Note: the PDK is modified. The flow below ran on IHP SG13G2 with a modified .lib file, in which the cells' delays, pin capacitances and power were randomly rescaled. The results are therefore not those of the original IHP SG13G2. The other PDK files (.lef, .gds, wire RC) are unchanged.

### src/rtl/la_spram_pkg.sv
// Shared types and constants for the la_spram request front-end.
package la_spram_pkg;

    typedef enum logic {
        ST_INIT = 1'b0,
        ST_RUN  = 1'b1
    } state_t;

    localparam int unsigned RD_LAT = 1;

endpackage

### src/rtl/la_spram_rspfifo.sv
// Synchronous response FIFO with push/pop/full/empty/count.
// Pop together with push is legal whenever the FIFO is not empty.
module la_spram_rspfifo
    import la_spram_pkg::*;
#(
    parameter  int unsigned DW    = 32,
    parameter  int unsigned DEPTH = 3,
    localparam int unsigned PW    = (DEPTH > 1) ? $clog2(DEPTH) : 1,
    localparam int unsigned CW    = $clog2(DEPTH + 1)
) (
    input  logic          clk,
    input  logic          reset,
    input  logic          push,
    input  logic [DW-1:0] din,
    input  logic          pop,
    output logic [DW-1:0] dout,
    output logic          full,
    output logic          empty,
    output logic [CW-1:0] count
);

    logic [DW-1:0] mem [DEPTH];
    logic [PW-1:0] wr_ptr;
    logic [PW-1:0] rd_ptr;
    logic          do_pop;

    function automatic logic [PW-1:0] ptr_inc(input logic [PW-1:0] p);
        return (p == PW'(DEPTH - 1)) ? '0 : p + PW'(1);
    endfunction

    assign do_pop = pop && !empty;
    assign full   = (count == CW'(DEPTH));
    assign empty  = (count == '0);
    assign dout   = mem[rd_ptr];

    // Storage needs no reset; validity is tracked by count.
    always_ff @(posedge clk) begin
        if (push) begin
            mem[wr_ptr] <= din;
        end
    end

    always_ff @(posedge clk) begin
        if (reset) begin
            wr_ptr <= '0;
            rd_ptr <= '0;
            count  <= '0;
        end else begin
            if (push) begin
                wr_ptr <= ptr_inc(wr_ptr);
            end
            if (do_pop) begin
                rd_ptr <= ptr_inc(rd_ptr);
            end
            count <= count + CW'(push) - CW'(do_pop);
        end
    end

endmodule

### src/rtl/la_spram_req_ctrl.sv
// Valid/ready front-end for la_spram: optional zero-fill sweep, credit-managed
// read responses covering the macro's read latency.
module la_spram_req_ctrl
    import la_spram_pkg::*;
#(
    parameter int unsigned DW        = 32,
    parameter int unsigned AW        = 10,
    parameter int unsigned RSPDEPTH  = 3,
    parameter bit          INIT_ZERO = 1'b1
) (
    input  logic          clk,
    input  logic          reset,
    input  logic          req_valid,
    output logic          req_ready,
    input  logic          req_we,
    input  logic [AW-1:0] req_addr,
    input  logic [DW-1:0] req_wmask,
    input  logic [DW-1:0] req_wdata,
    output logic          rsp_valid,
    input  logic          rsp_ready,
    output logic [DW-1:0] rsp_data,
    output logic          init_done,
    output logic          mem_ce,
    output logic          mem_we,
    output logic [DW-1:0] mem_wmask,
    output logic [AW-1:0] mem_addr,
    output logic [DW-1:0] mem_din,
    input  logic [DW-1:0] mem_dout
);

    localparam int unsigned   OW        = $clog2(RSPDEPTH + 1);
    localparam logic [AW-1:0] LAST_ADDR = '1;

    state_t            state;
    state_t            state_nxt;
    logic [AW-1:0]     init_cnt;
    logic [OW-1:0]     occ;
    logic [OW-1:0]     occ_nxt;
    logic [OW-1:0]     fifo_count;
    logic [RD_LAT-1:0] rd_pipe;
    logic              acc;
    logic              rd_acc;
    logic              pop;
    logic              fifo_full;
    logic              fifo_empty;

    assign rsp_valid = !fifo_empty;

    // Accept decode, credit arithmetic and memory port muxing.
    always_comb begin
        acc       = !reset && (state == ST_RUN) && req_valid && req_ready;
        rd_acc    = acc && !req_we;
        pop       = rsp_valid && rsp_ready;
        occ_nxt   = occ + OW'(rd_acc) - OW'(pop);
        state_nxt = state;
        mem_ce    = acc;
        mem_we    = acc && req_we;
        mem_wmask = req_wmask;
        mem_addr  = req_addr;
        mem_din   = req_wdata;
        if (state == ST_INIT) begin
            mem_ce    = !reset;
            mem_we    = !reset;
            mem_wmask = '1;
            mem_din   = '0;
            mem_addr  = init_cnt;
            if (init_cnt == LAST_ADDR) begin
                state_nxt = ST_RUN;
            end
        end
    end

    always_ff @(posedge clk) begin
        if (reset) begin
            state     <= INIT_ZERO ? ST_INIT : ST_RUN;
            init_cnt  <= '0;
            occ       <= '0;
            rd_pipe   <= '0;
            req_ready <= 1'b0;
            init_done <= 1'b0;
        end else begin
            state <= state_nxt;
            if ((state == ST_INIT) && (init_cnt != LAST_ADDR)) begin
                init_cnt <= init_cnt + AW'(1);
            end
            occ       <= occ_nxt;
            rd_pipe   <= RD_LAT'({rd_pipe, rd_acc});
            req_ready <= (state_nxt == ST_RUN) && (occ_nxt < OW'(RSPDEPTH));
            init_done <= (state_nxt == ST_RUN);
        end
    end

    la_spram_rspfifo #(
        .DW    (DW),
        .DEPTH (RSPDEPTH)
    ) u_rspfifo (
        .clk   (clk),
        .reset (reset),
        .push  (rd_pipe[RD_LAT-1]),
        .din   (mem_dout),
        .pop   (pop),
        .dout  (rsp_data),
        .full  (fifo_full),
        .empty (fifo_empty),
        .count (fifo_count)
    );

    // Credits guarantee a free slot for every returning read.
    assert property (@(posedge clk) disable iff (reset) !(rd_pipe[RD_LAT-1] && fifo_full));
    assert property (@(posedge clk) disable iff (reset)
        32'(occ) == 32'(fifo_count) + 32'($countones(rd_pipe)));

endmodule

### config.mk
export PLATFORM = ihp-sg13g2
export DESIGN_NAME = la_spram_req_ctrl
export DESIGN_NICKNAME = d
export VERILOG_FILES = /design/src/rtl/la_spram_pkg.sv /design/src/rtl/la_spram_rspfifo.sv /design/src/rtl/la_spram_req_ctrl.sv
export SDC_FILE = /design/constraint.sdc
export NUM_CORES = 1
export LEC_CHECK = 0
export ABC_AREA = 0
export BUFFER_PORTS_ARGS = -buffer_cell sg13g2_buf_1
export CORE_ASPECT_RATIO = 1.5
export CORE_MARGIN = 20
export CORE_UTILIZATION = 43
export CTS_BUF_LIST = sg13g2_buf_16
export CTS_CLUSTER_DIAMETER = 150
export DETAILED_ROUTE_END_ITERATION = 16
export HOLD_SLACK_MARGIN = 0.03
export LIB_FILES = /design/modified/sg13g2_stdcell_typ_1p20V_25C.lib
export PLACE_DENSITY = 0.75
export SLEW_MARGIN = 20
export SYNTH_ARGS = -nofsm -noshare
export SYNTH_HDL_FRONTEND = slang
export SYNTH_HIERARCHICAL = 1
export SYNTH_SLANG_ARGS = --single-unit
### constraint.sdc
create_clock -name clk -period 2.1 [get_ports clk]
set_clock_uncertainty 0.1 [all_clocks]
set_input_delay 0.42 -clock clk [delete_from_list [all_inputs] [get_ports clk]]
set_output_delay 0.42 -clock clk [all_outputs]
set_load 0.01 [all_outputs]
### ihp-sg13g2_excerpts/config.mk
# From ihp-sg13g2/config.mk (excerpt)
# A value set with ?= is a default, which the design's own settings replace.
export DONT_USE_CELLS += \
sg13g2_lgcp_1 \
sg13g2_sighold \
sg13g2_slgcp_1 \
sg13g2_dfrbp_2
export CORE_MARGIN ?= 17.5
export PLACE_DENSITY ?= 0.65
export MIN_ROUTING_LAYER    ?= Metal2
export MAX_ROUTING_LAYER    ?= Metal5
### ihp-sg13g2_excerpts/tech.lef
# From ihp-sg13g2/lef/sg13g2_tech.lef (excerpt)
LAYER Metal2
  TYPE ROUTING ;
  DIRECTION VERTICAL ;
  PITCH 0.48 ;
  WIDTH 0.20 ;
END Metal2
LAYER Metal3
  TYPE ROUTING ;
  DIRECTION HORIZONTAL ;
  PITCH 0.42 ;
  WIDTH 0.20 ;
END Metal3
LAYER Metal4
  TYPE ROUTING ;
  DIRECTION VERTICAL ;
  PITCH 0.48 ;
  WIDTH 0.20 ;
END Metal4
LAYER Metal5
  TYPE ROUTING ;
  DIRECTION HORIZONTAL ;
  PITCH 0.42 ;
  WIDTH 0.20 ;
END Metal5
# From ihp-sg13g2/lef/sg13g2_stdcell.lef (excerpt)
SITE CoreSite
  CLASS CORE ;
  SIZE 0.48 BY 3.78 ;
END CoreSite
### ihp-sg13g2_excerpts/setRC.tcl
# From ihp-sg13g2/setRC.tcl (excerpt)
# kohm/um and pF/um, for estimates until the routed wires are extracted.
set_layer_rc -layer Metal2 -resistance 2.53519E-03 -capacitance 1.69121E-04
set_layer_rc -layer Metal3 -resistance 1.54329E-03 -capacitance 1.82832E-04
set_layer_rc -layer Metal4 -resistance 6.31424E-04 -capacitance 1.66454E-04
set_layer_rc -layer Metal5 -resistance 6.84051E-04 -capacitance 8.57431E-05
set_wire_rc -signal -resistance 2.07259E-03 -capacitance 1.73072E-04
set_wire_rc -clock -resistance 2.48603E-03 -capacitance 1.44812E-04
### ihp-sg13g2_excerpts/modified/cells.lib
/* modified .lib (not the original values) */
/* An excerpt, not the whole library; the values are the modified ones that the flow read. Cells:
   for some kinds of gate, the type with the most instances after synthesis. Some cells of the worst
   setup path after layout are included. Some of that path's arcs have their delay table, with only
   the index points near the path's slews and loads. Further tables are examples, with their first
   few index points only. Everything else is left out. */
/* /design/modified/sg13g2_stdcell_typ_1p20V_25C.lib (modified) */
library (sg13g2_stdcell_typ_1p20V_25C) {
  delay_model : table_lookup;
  capacitive_load_unit (1,pf);
  leakage_power_unit : "1pW";
  time_unit : "1ns";
  voltage_unit : "1V";
  nom_voltage : 1.2;
  power_lut_template (POWER_7x7ds1) {
    variable_1 : input_transition_time;
    variable_2 : total_output_net_capacitance;
  }
  lu_table_template (TIMING_DELAY_7x7ds1) {
    variable_1 : input_net_transition;
    variable_2 : total_output_net_capacitance;
  }
  power_lut_template (passive_POWER_7x1ds1) {
    variable_1 : input_transition_time;
  }
  cell (sg13g2_a21oi_1) {
    area : 9.072;
    cell_leakage_power : 301.075;
    pin (Y) {
      direction : "output";
      function : "!((A1*A2)+B1)";
      timing () {
        related_pin : "A1";
        timing_sense : negative_unate;
        timing_type : combinational;
        cell_fall (TIMING_DELAY_7x7ds1) {
          index_1 ("0.0966, 0.174, 0.3294");
          index_2 ("0.001, 0.0234");
          values ( \
            "0.0830454, 0.213307", \
            "0.105108, 0.258016", \
            "0.135671, 0.32882" \
          );
        }
      }
      internal_power () {
        related_pin : "B1";
        rise_power (POWER_7x7ds1) {
          index_1 ("0.0186, 0.0966, 0.174");
          index_2 ("0.001, 0.0234");
          values ( \
            "0.00134492, 0.00161325", \
            "0.00130927, 0.00146401", \
            "0.00140162, 0.0014181" \
          );
        }
      }
    }
    pin (A1) {
      direction : "input";
      capacitance : 0.00430991;
      rise_capacitance : 0.00426987;
      fall_capacitance : 0.00434995;
    }
    pin (A2) {
      direction : "input";
      capacitance : 0.00436077;
      rise_capacitance : 0.00442702;
      fall_capacitance : 0.00429452;
    }
    pin (B1) {
      direction : "input";
      capacitance : 0.00411595;
      rise_capacitance : 0.00421678;
      fall_capacitance : 0.00401514;
    }
  }
  cell (sg13g2_and2_1) {
    area : 9.072;
    cell_leakage_power : 249.074;
    pin (X) {
      direction : "output";
      function : "(A*B)";
      timing () {
        related_pin : "A";
        timing_sense : positive_unate;
        timing_type : combinational;
        cell_rise (TIMING_DELAY_7x7ds1) {
          index_1 ("0.0186, 0.0966, 0.174");
          index_2 ("0.001, 0.0234, 0.039");
          values ( \
            "0.0961314, 0.195869, 0.259238", \
            "0.142806, 0.243955, 0.307214", \
            "0.173436, 0.275783, 0.33937" \
          );
        }
      }
    }
    pin (A) {
      direction : "input";
      capacitance : 0.00269511;
      rise_capacitance : 0.00269703;
      fall_capacitance : 0.00269318;
    }
    pin (B) {
      direction : "input";
      capacitance : 0.00268829;
      rise_capacitance : 0.00274487;
      fall_capacitance : 0.0026317;
    }
  }
  cell (sg13g2_buf_2) {
    area : 9.072;
    cell_leakage_power : 421.184;
    pin (X) {
      direction : "output";
      function : "A";
      timing () {
        related_pin : "A";
        timing_sense : positive_unate;
        timing_type : combinational;
        cell_rise (TIMING_DELAY_7x7ds1) {
          index_1 ("0.0186, 0.0966");
          index_2 ("0.001, 0.0468, 0.078");
          values ( \
            "0.0644785, 0.145132, 0.195462", \
            "0.107535, 0.189431, 0.239706" \
          );
        }
      }
    }
    pin (A) {
      direction : "input";
      capacitance : 0.00277642;
      rise_capacitance : 0.00282278;
      fall_capacitance : 0.00273005;
    }
  }
  cell (sg13g2_dfrbpq_1) {
    area : 48.9888;
    cell_leakage_power : 719.828;
    pin (Q) {
      direction : "output";
      function : "IQ";
      timing () {
        related_pin : "CLK";
        timing_sense : non_unate;
        timing_type : rising_edge;
        cell_rise (TIMING_DELAY_7x7ds1) {
          index_1 ("0.0186, 0.0966, 0.174");
          index_2 ("0.001, 0.0234, 0.039");
          values ( \
            "0.192264, 0.272514, 0.325793", \
            "0.238476, 0.319433, 0.372855", \
            "0.270049, 0.350857, 0.404265" \
          );
        }
      }
    }
    pin (CLK) {
      direction : "input";
      capacitance : 0.00307434;
      rise_capacitance : 0.00329598;
      fall_capacitance : 0.00281577;
      internal_power () {
        rise_power (passive_POWER_7x1ds1) {
          index_1 ("0.0186, 0.0966, 0.174");
          values ( \
            "0.00751182, 0.00724914, 0.00726709" \
          );
        }
      }
    }
    pin (D) {
      direction : "input";
      capacitance : 0.00157578;
      rise_capacitance : 0.00156458;
      fall_capacitance : 0.00158699;
    }
    pin (RESET_B) {
      direction : "input";
      capacitance : 0.00564619;
      rise_capacitance : 0.00565721;
      fall_capacitance : 0.005637;
    }
    ff (IQ,IQN) {
      clear : "RESET_B'";
      clocked_on : "CLK";
      next_state : "D";
    }
  }
  cell (sg13g2_inv_1) {
    area : 5.4432;
    cell_leakage_power : 166.328;
    pin (Y) {
      direction : "output";
      function : "!(A)";
      timing () {
        related_pin : "A";
        timing_sense : negative_unate;
        timing_type : combinational;
        cell_rise (TIMING_DELAY_7x7ds1) {
          index_1 ("0.0186, 0.0966");
          index_2 ("0.001, 0.0234");
          values ( \
            "0.0201534, 0.083199", \
            "0.0390367, 0.124831" \
          );
        }
      }
    }
    pin (A) {
      direction : "input";
      capacitance : 0.00289612;
      rise_capacitance : 0.00294839;
      fall_capacitance : 0.00284387;
    }
  }
  cell (sg13g2_mux2_1) {
    area : 18.144;
    cell_leakage_power : 307.924;
    pin (X) {
      direction : "output";
      function : "(!S*A0)+(S*A1)";
      timing () {
        related_pin : "A0";
        timing_sense : positive_unate;
        timing_type : combinational;
        cell_rise (TIMING_DELAY_7x7ds1) {
          index_1 ("0.0186, 0.0966");
          index_2 ("0.001, 0.0234");
          values ( \
            "0.0653205, 0.123709", \
            "0.0946831, 0.153347" \
          );
        }
      }
      internal_power () {
        related_pin : "S";
        rise_power (POWER_7x7ds1) {
          index_1 ("0.0186, 0.0966, 0.174");
          index_2 ("0.001, 0.0234, 0.039");
          values ( \
            "0.00798756, 0.00832249, 0.00834669", \
            "0.00790718, 0.00822512, 0.00827651", \
            "0.00787972, 0.00813536, 0.00818957" \
          );
        }
      }
    }
    pin (A0) {
      direction : "input";
      capacitance : 0.0040318;
      rise_capacitance : 0.00409336;
      fall_capacitance : 0.00397022;
    }
    pin (A1) {
      direction : "input";
      capacitance : 0.00418268;
      rise_capacitance : 0.00424401;
      fall_capacitance : 0.00412136;
    }
    pin (S) {
      direction : "input";
      capacitance : 0.00732295;
      rise_capacitance : 0.00739006;
      fall_capacitance : 0.00725584;
    }
  }
  cell (sg13g2_nand2_1) {
    area : 7.2576;
    cell_leakage_power : 113.744;
    pin (Y) {
      direction : "output";
      function : "!(A*B)";
      timing () {
        related_pin : "A";
        timing_sense : negative_unate;
        timing_type : combinational;
        cell_rise (TIMING_DELAY_7x7ds1) {
          index_1 ("0.0186, 0.0966, 0.174");
          index_2 ("0.001, 0.0234");
          values ( \
            "0.0345314, 0.132028", \
            "0.0664325, 0.19686", \
            "0.0823525, 0.248228" \
          );
        }
      }
    }
    pin (A) {
      direction : "input";
      capacitance : 0.0040403;
      rise_capacitance : 0.0040987;
      fall_capacitance : 0.00398191;
    }
    pin (B) {
      direction : "input";
      capacitance : 0.00416937;
      rise_capacitance : 0.00433444;
      fall_capacitance : 0.00400428;
    }
  }
  cell (sg13g2_nor2b_1) {
    area : 9.072;
    cell_leakage_power : 343.881;
    pin (Y) {
      direction : "output";
      function : "!(A+!B_N)";
      timing () {
        related_pin : "A";
        timing_sense : negative_unate;
        timing_type : combinational;
        cell_rise (TIMING_DELAY_7x7ds1) {
          index_1 ("0.0186, 0.0966, 0.174");
          index_2 ("0.001, 0.0234");
          values ( \
            "0.032143, 0.15296", \
            "0.0530112, 0.185058", \
            "0.0642608, 0.21549" \
          );
        }
      }
    }
    pin (A) {
      direction : "input";
      capacitance : 0.00321583;
      rise_capacitance : 0.00329712;
      fall_capacitance : 0.00313454;
    }
    pin (B_N) {
      direction : "input";
      capacitance : 0.00249252;
      rise_capacitance : 0.00252574;
      fall_capacitance : 0.00245931;
    }
  }
  cell (sg13g2_o21ai_1) {
    area : 9.072;
    cell_leakage_power : 238.083;
    pin (Y) {
      direction : "output";
      function : "!((A1+A2)*B1)";
      timing () {
        related_pin : "A2";
        timing_sense : negative_unate;
        timing_type : combinational;
        cell_rise (TIMING_DELAY_7x7ds1) {
          index_1 ("0.0966, 0.174, 0.3294");
          index_2 ("0.001, 0.0234, 0.039");
          values ( \
            "0.125693, 0.360349, 0.514394", \
            "0.155215, 0.410117, 0.564789", \
            "0.197806, 0.502634, 0.66642" \
          );
        }
      }
    }
    pin (A1) {
      direction : "input";
      capacitance : 0.00448416;
      rise_capacitance : 0.00460736;
      fall_capacitance : 0.00436096;
    }
    pin (A2) {
      direction : "input";
      capacitance : 0.004443;
      rise_capacitance : 0.00469163;
      fall_capacitance : 0.00419437;
    }
    pin (B1) {
      direction : "input";
      capacitance : 0.00426881;
      rise_capacitance : 0.00438849;
      fall_capacitance : 0.00414912;
    }
  }
  cell (sg13g2_or3_1) {
    area : 12.7008;
    cell_leakage_power : 198.734;
    pin (X) {
      direction : "output";
      function : "(A+B+C)";
      timing () {
        related_pin : "A";
        timing_sense : positive_unate;
        timing_type : combinational;
        cell_rise (TIMING_DELAY_7x7ds1) {
          index_1 ("0.0186, 0.0966");
          index_2 ("0.001, 0.0234, 0.039");
          values ( \
            "0.0632653, 0.129553, 0.172389", \
            "0.103333, 0.170007, 0.212804" \
          );
        }
      }
    }
    pin (A) {
      direction : "input";
      capacitance : 0.00373569;
      rise_capacitance : 0.00375093;
      fall_capacitance : 0.00372047;
    }
    pin (B) {
      direction : "input";
      capacitance : 0.00363979;
      rise_capacitance : 0.00369271;
      fall_capacitance : 0.00358687;
    }
    pin (C) {
      direction : "input";
      capacitance : 0.00346044;
      rise_capacitance : 0.00359912;
      fall_capacitance : 0.00332176;
    }
  }
  cell (sg13g2_tiehi) {
    area : 7.2576;
    cell_leakage_power : 105.1;
    pin (L_HI) {
      direction : "output";
      function : "1";
    }
  }
  cell (sg13g2_xnor2_1) {
    area : 14.5152;
    cell_leakage_power : 432.383;
    pin (Y) {
      direction : "output";
      function : "!(A^B)";
      timing () {
        related_pin : "A";
        timing_sense : non_unate;
        timing_type : combinational;
        cell_rise (TIMING_DELAY_7x7ds1) {
          index_1 ("0.0186, 0.0966, 0.174");
          index_2 ("0.001, 0.0234, 0.039");
          values ( \
            "0.0620116, 0.212513, 0.315036", \
            "0.0934091, 0.249185, 0.352122", \
            "0.112914, 0.280858, 0.384685" \
          );
        }
      }
    }
    pin (A) {
      direction : "input";
      capacitance : 0.00702724;
      rise_capacitance : 0.00706873;
      fall_capacitance : 0.00698575;
    }
    pin (B) {
      direction : "input";
      capacitance : 0.00636039;
      rise_capacitance : 0.00638701;
      fall_capacitance : 0.00633376;
    }
  }
}
The following results are with the modified .lib, not the original.
---- After elaboration in Yosys (flattened, before gate mapping) ----
Memory sizes are Yosys's and may differ from the RTL's. A register that Yosys moved wholly into a read port is not among the register bits.
Cells that the tools add are included.
Widths: inputs -> output; s select.
word-level totals
  bits in writable memories ............... 96
  output and inout port bits .............. 111
  logic and storage cells ................. 48
  bits of input ports ..................... 111
  memories ................................ 1
  bits in registers ....................... 21
cells by class
  eq/ne operators ......................... 4
  magnitude comparators ................... 1
  reductions and logical operators ........ 13
  bitwise operators ....................... 1
  mux-type cells .......................... 13
  add/sub/neg operators ................... 7
memories
  name           depth  width  read ports  clocked after Yosys merged registers in  write ports  line                    text
  u_rspfifo.mem  3      32     1           1                                        1            la_spram_rspfifo.sv:22  logic [DW-1:0] mem [DEPTH];
operators with widths
  kind                   count
  $mux 32                2
  $add 10x1->10 const B  1
  $eq 10x10->1 const B   1
  $mux 10                1
  $ne 10x10->1 const B   1
  $logic_and 1x1->1      9
  $mux 2                 4
  $mux 1                 6
  $add 2x1->2            2
  $add 2x1->2 const B    2
  $eq 2x2->1 const B     2
  $sub 2x1->2            2
  $logic_not 1->1        3
  $logic_not 2->1        1
  $lt 2x2->1 const B     1
  $not 1->1              1

---- Longest topological paths before layout ----
  depth after elaboration ................. 9
  mapped depth ............................ 6
  mapped depth without buffers ............ 6

---- Modules after synthesis ----
The synthesis kept the hierarchy.
by module, submodules not included
  module             times used  sequential area each (um2)  area an instance (um2)  cells each
  la_spram_rspfifo   1           5094.8                      8789.0                  386
  la_spram_req_ctrl  1           734.8                       2315.2                  179

---- Worst setup path after synthesis ----
OpenSTA, ideal clock, no wires.
  kind .................................... register to output
  from .................................... register state
  to ...................................... output port mem_wmask[0]
  slack ................................... 0.525 ns
  path buffers ............................ 3
  arrival ................................. 1.055 ns
  data required time ...................... 1.580 ns
  cell stages (with the launch flop) ...... 5
  path through ............................ dfrbpq_1 > buf_8 > buf_1 > buf_1 > nand2b_1
between the ends
  longest elaborated chain between the ends .. 1
RTL lines
  what                      line                     text
  start: declaration        la_spram_req_ctrl.sv:34  state_t state;
  start signal: assignment  la_spram_req_ctrl.sv:75  state <= INIT_ZERO ? ST_INIT : ST_RUN;
  start signal: assignment  la_spram_req_ctrl.sv:82  state <= state_nxt;
  $mux 32                   la_spram_req_ctrl.sv:61  if (state == ST_INIT) begin
  end: declaration          la_spram_req_ctrl.sv:25  output logic [DW-1:0] mem_wmask,
Every way passes these cells.

---- Use of the excerpt's cells after synthesis ----
cells by type
  library cell      count  area of all instances (um2)
  dfrbpq_1          119    5829.7
  mux2_1            102    1850.7
  a21oi_1           48     435.5
  nand2_1           44     319.3
  o21ai_1           41     372.0
  nor2b_1           39     353.8
  and2_1            34     308.4
  buf_2             14     127.0
  inv_1             7      38.1
  or3_1             3      38.1
  xnor2_1           2      29.0
  tiehi             2      14.5
  other types (21)  110    1388.0
  all cells         565    11104.1

---- Cell delays on the worst setup path of the routed design ----
Extracted parasitics: loads include the wires, and delays are computed at the effective capacitance, not at the whole load.
start of the path
  kind .................................... register to output
  clock arrival at the launching flip-flop .. 0.3293 ns
arcs
  library cell  pins      transitions   wire delay to the input (ns)  input slew (ns)  load (pF)  arc delay (ns)
  dfrbpq_1      CLK -> Q  rise -> rise  0.0000                        0.0226           0.0109     0.2302
  buf_2         A -> X    rise -> rise  0.0002                        0.0660           0.0448     0.1678
  buf_1         A -> X    rise -> rise  0.0010                        0.1154           0.0380     0.2236
  a21oi_1       A1 -> Y   rise -> fall  0.0015                        0.1843           0.0103     0.1714
  o21ai_1       A2 -> Y   fall -> rise  0.0002                        0.1227           0.0055     0.1838
  buf_1         A -> X    rise -> rise  0.0001                        0.1481           0.0162     0.1632
at the end point
  arrival ................................. 1.4724 ns
  data required time ...................... 1.5800 ns
  slack ................................... 0.1076 ns

The following results are with the modified .lib, not the original.
==> summary.md <==
| Metric | Value |
|---|---|
| Category of the worst setup path capture point | `primary output` |
| Unique cell type count in the Yosys netlist | `33` |
| Power per Cell Area | `417 nW/µm²` |
| Iteration count of the initial detailed-routing pass | `4` |
| Clock tree from TritonCTS | `built` |
| Number of violations of the max-capacitance limit | `0` |
| Data required time of the critical path | `1580 ps` |
| #FFs+latches synth | `119` |
| Largest net degree at the start of global routing | `17` |
| Worst path setup slack after routing | `108 ps` |
| Reg-to-Reg Start | `init_cnt[0]$_SDFFE_PP0P_` |
| Crit start category | `register` |
| Max-fanout violation count | `1` |
| Setup repair after global routing missed its margin | `no` |
| Worst stage delay on the critical path | `230 ps` |
| Starting density of the core | `44.0%` |
| Placed Cells | `939` |
| Max IR drop VDD | `8.03 mV` |
| Leading cell types by total area after synthesis | `dfrbpq_1, mux2_1, a21oi_1` |
| Synthesis-to-layout area growth | `42.2%` |
| Deepest clock path buffer count | `3` |
| Max-slew violation total from the final report | `0` |
| Net count, final | `1101` |
| Run status | `finished, violations left` |
| Number of buffers created by CTS | `49` |
| Worst setup path class | `reg2out` |
| Crit Path Max Fanout | `8` |
| R2R Setup Slk | `520 ps` |
| CTS H-Tree Depth | `5` |
| Maximum clock rate | `502 MHz` |
| Vias/cell | `5.02` |
| Routability-driven placement congestion ratio | `0.666` |
| FF/Latch Area | `5830 µm²` |
| Fillers | `1226` |
| Sequential-to-total area share from yosys stat | `52.5%` |
| GRT Resource Usage Total | `8.32%` |
| Post-Route Setup TNS | `0 ps` |
| Floorplan core area | `25300 µm²` |
| Average wire per cell in the routed design | `24.3 µm` |
| Hold path startpoint | `mem_dout[20]` |
| # DRC | `0` |
| Most used flip-flop cell after synthesis | `dfrbpq_1` |
| Slew at the pin closest to its max-slew limit | `401 ps` |
| Clk Latency, worst-skew pair | `330 ps` |
| Worst slack at placement | `450 ps` |
| Clock tree root buffer cell | `buf_16` |
| Wire length of the first global-routing pass | `37.6 mm` |
| Clock Sinks | `119` |
| Horizontal extent of the die | `171 µm` |
| Num rows | `51` |
| Number of DRC markers in iteration 0 | `224` |
| Top-level port count | `222` |
| Mapped cell area | `11100 µm²` |
| Mapped Avg Cell Area | `19.7 µm²` |
| Final HPWL DP | `18.7 mm` |
| Bufs and invs on worst path | `3` |
| Post-synth top area share | `52.5%` |
| Die area | `40500 µm²` |
| Hold bufs inserted after CTS | `0` |
| Antenna diodes | `0` |
| Slew headroom | `84.0%` |
| Count of vias placed by the detailed router | `5007` |
| Well-Tap Cells | `0` |
| Cell with the most instances after synthesis | `dfrbpq_1` |
| Crit share post-route | `94.9%` |
| Most Frequent Cell on Critical Path | `buf_1` |
| Final hold violations | `0` |
| Number of setup buffers added after CTS | `0` |
| IO Port Bufs | `221` |
| Combined area of the multi-input logic cells | `4570 µm²` |
| Number of non-filler instances in the completed layout | `997` |
| Synth area leader | `dfrbpq_1` |
| Minimum clock period | `1990 ps` |
| Violated checks | `max-fanout violations` |
| Clock-pin slew on the worst setup and hold paths | `20 ps` |
| Vert. Die Dim | `237 µm` |
| Final cell utilization of the core | `62.5%` |
| Synthesized instance count | `565` |
| Leakage power total | `1330 nW` |
| Share of post-route cells with drive strength above 1 | `7.62%` |
| Cell chain of the critical path | `buf_2, buf_1, a21oi_1, o21ai_1, buf_1` |
| HP Class | `in2reg` |
| Final hold slack | `218 ps` |
| Gate family responsible for the most delay along the worst path | `buffers and inverters` |
| Data arrival time of the worst path | `1470 ps` |
| Cell with the largest stage delay on the worst path | `dfrbpq_1` |
| Top post-synthesis cells by count | `dfrbpq_1, mux2_1, a21oi_1` |
| Routed WL | `24.2 mm` |
| Synth warnings | `4` |
| Number of routed nets with antenna violations | `0` |
| GRT overflow | `0` |
| Number of global-route vias before repair | `5403` |
| Antenna violations before repair | `0` |
| Final setup viols | `0` |
-- state kept, by name, summed over array words and instances (netlist names), named ones only --
register	cells
u_rspfifo/wr_ptr	2
req_ready	1
u_rspfifo/rd_ptr	2
u_rspfifo/count	2
init_cnt	10
u_rspfifo/mem	96
rd_pipe	1
state	1
occ	2
-- kinds of logic after synthesis --
logic type	synth area share (%)
AND/OR/NAND/NOR	16.4
other	0.131
AO/OA/AOI/OAI	7.27
XOR/XNOR	0.261
flip-flops	52.5
multiplexers	17.2
buffers and inverters	6.19
-- layout by cell type, fill, tap and decap left out, types with 3 or more instances in the layout --
master and n:
tiehi 119, mux2_2 3, nand3b_1 3, nand2_1 44
buf_1 278, buf_4 4, mux2_1 102, nor2_1 12
o21ai_1 41, dfrbpq_1 118, buf_16 49, nand4_1 3
nor4_1 4, buf_2 12, nor2b_1 39, and2_1 34
nor3_1 5, a21oi_1 48, nand2b_1 41, or3_1 3
inv_1 16, nand3_1 4
-- routing by layer --
metal   part of all wire (%)  vias to the layer above  GRT usage [%]  wire (µm)
Metal2                    49                     2177           19.7      11900
Metal4                   1.4                        2              0        334
Metal1                     -                     2758              -          -
Metal3                    49                       70           14.2      11900
Metal5                 0.087                        -              0         21
-- area by class of cell --
class	count	share of cell area, %
inverters	7	0.241
clock inverters	9	0.310
repair buffers	295	14.0
multi-input cells	399	29.0
clock buffers	49	14.1
tie cells	119	5.47
flip-flops and latches	119	36.9
-- worst paths after layout --
| path | to | cells past startpoint |
|---|---|---|
| min | u_rspfifo/mem[1][20]$_DFFE_PP_ | 2 |
| max | rsp_data[9] | 5 |
| max reg2reg | init_cnt[8]$_SDFFE_PP0P_ | 4 |
| min reg2reg | u_rspfifo/mem[0][21]$_DFFE_PP_ | 1 |
-- report_power, final --
group	switching, mW	internal [mW]
Combinational	0.0876	0.0709
Sequential	0.0324	2.11
Clock	1.14	3.14
Total	1.26	5.32
-- worst reg2reg max path, stage delays in order, from the launching register on --
cell      delay (ps)
dfrbpq_1         300
nand4_1          400
nor4_2           270
and4_1           320
nor3_1            40
-- metrics by stage --
stage	instance area [µm²]	power, mW
final	15800	6.58
after global routing	15800	6.75
after CTS	15800	6.61
after detailed placement	13500	2.31
after global placement	13500	2.30
after floorplan	12000	2.23
-- repair_timing --
item,in CTS,in global routing
endpoints found under the hold margin,0,0
endpoints found under the setup margin,0,18
resized for setup,0,9
Note: power is estimated with default switching activity, not from simulation.
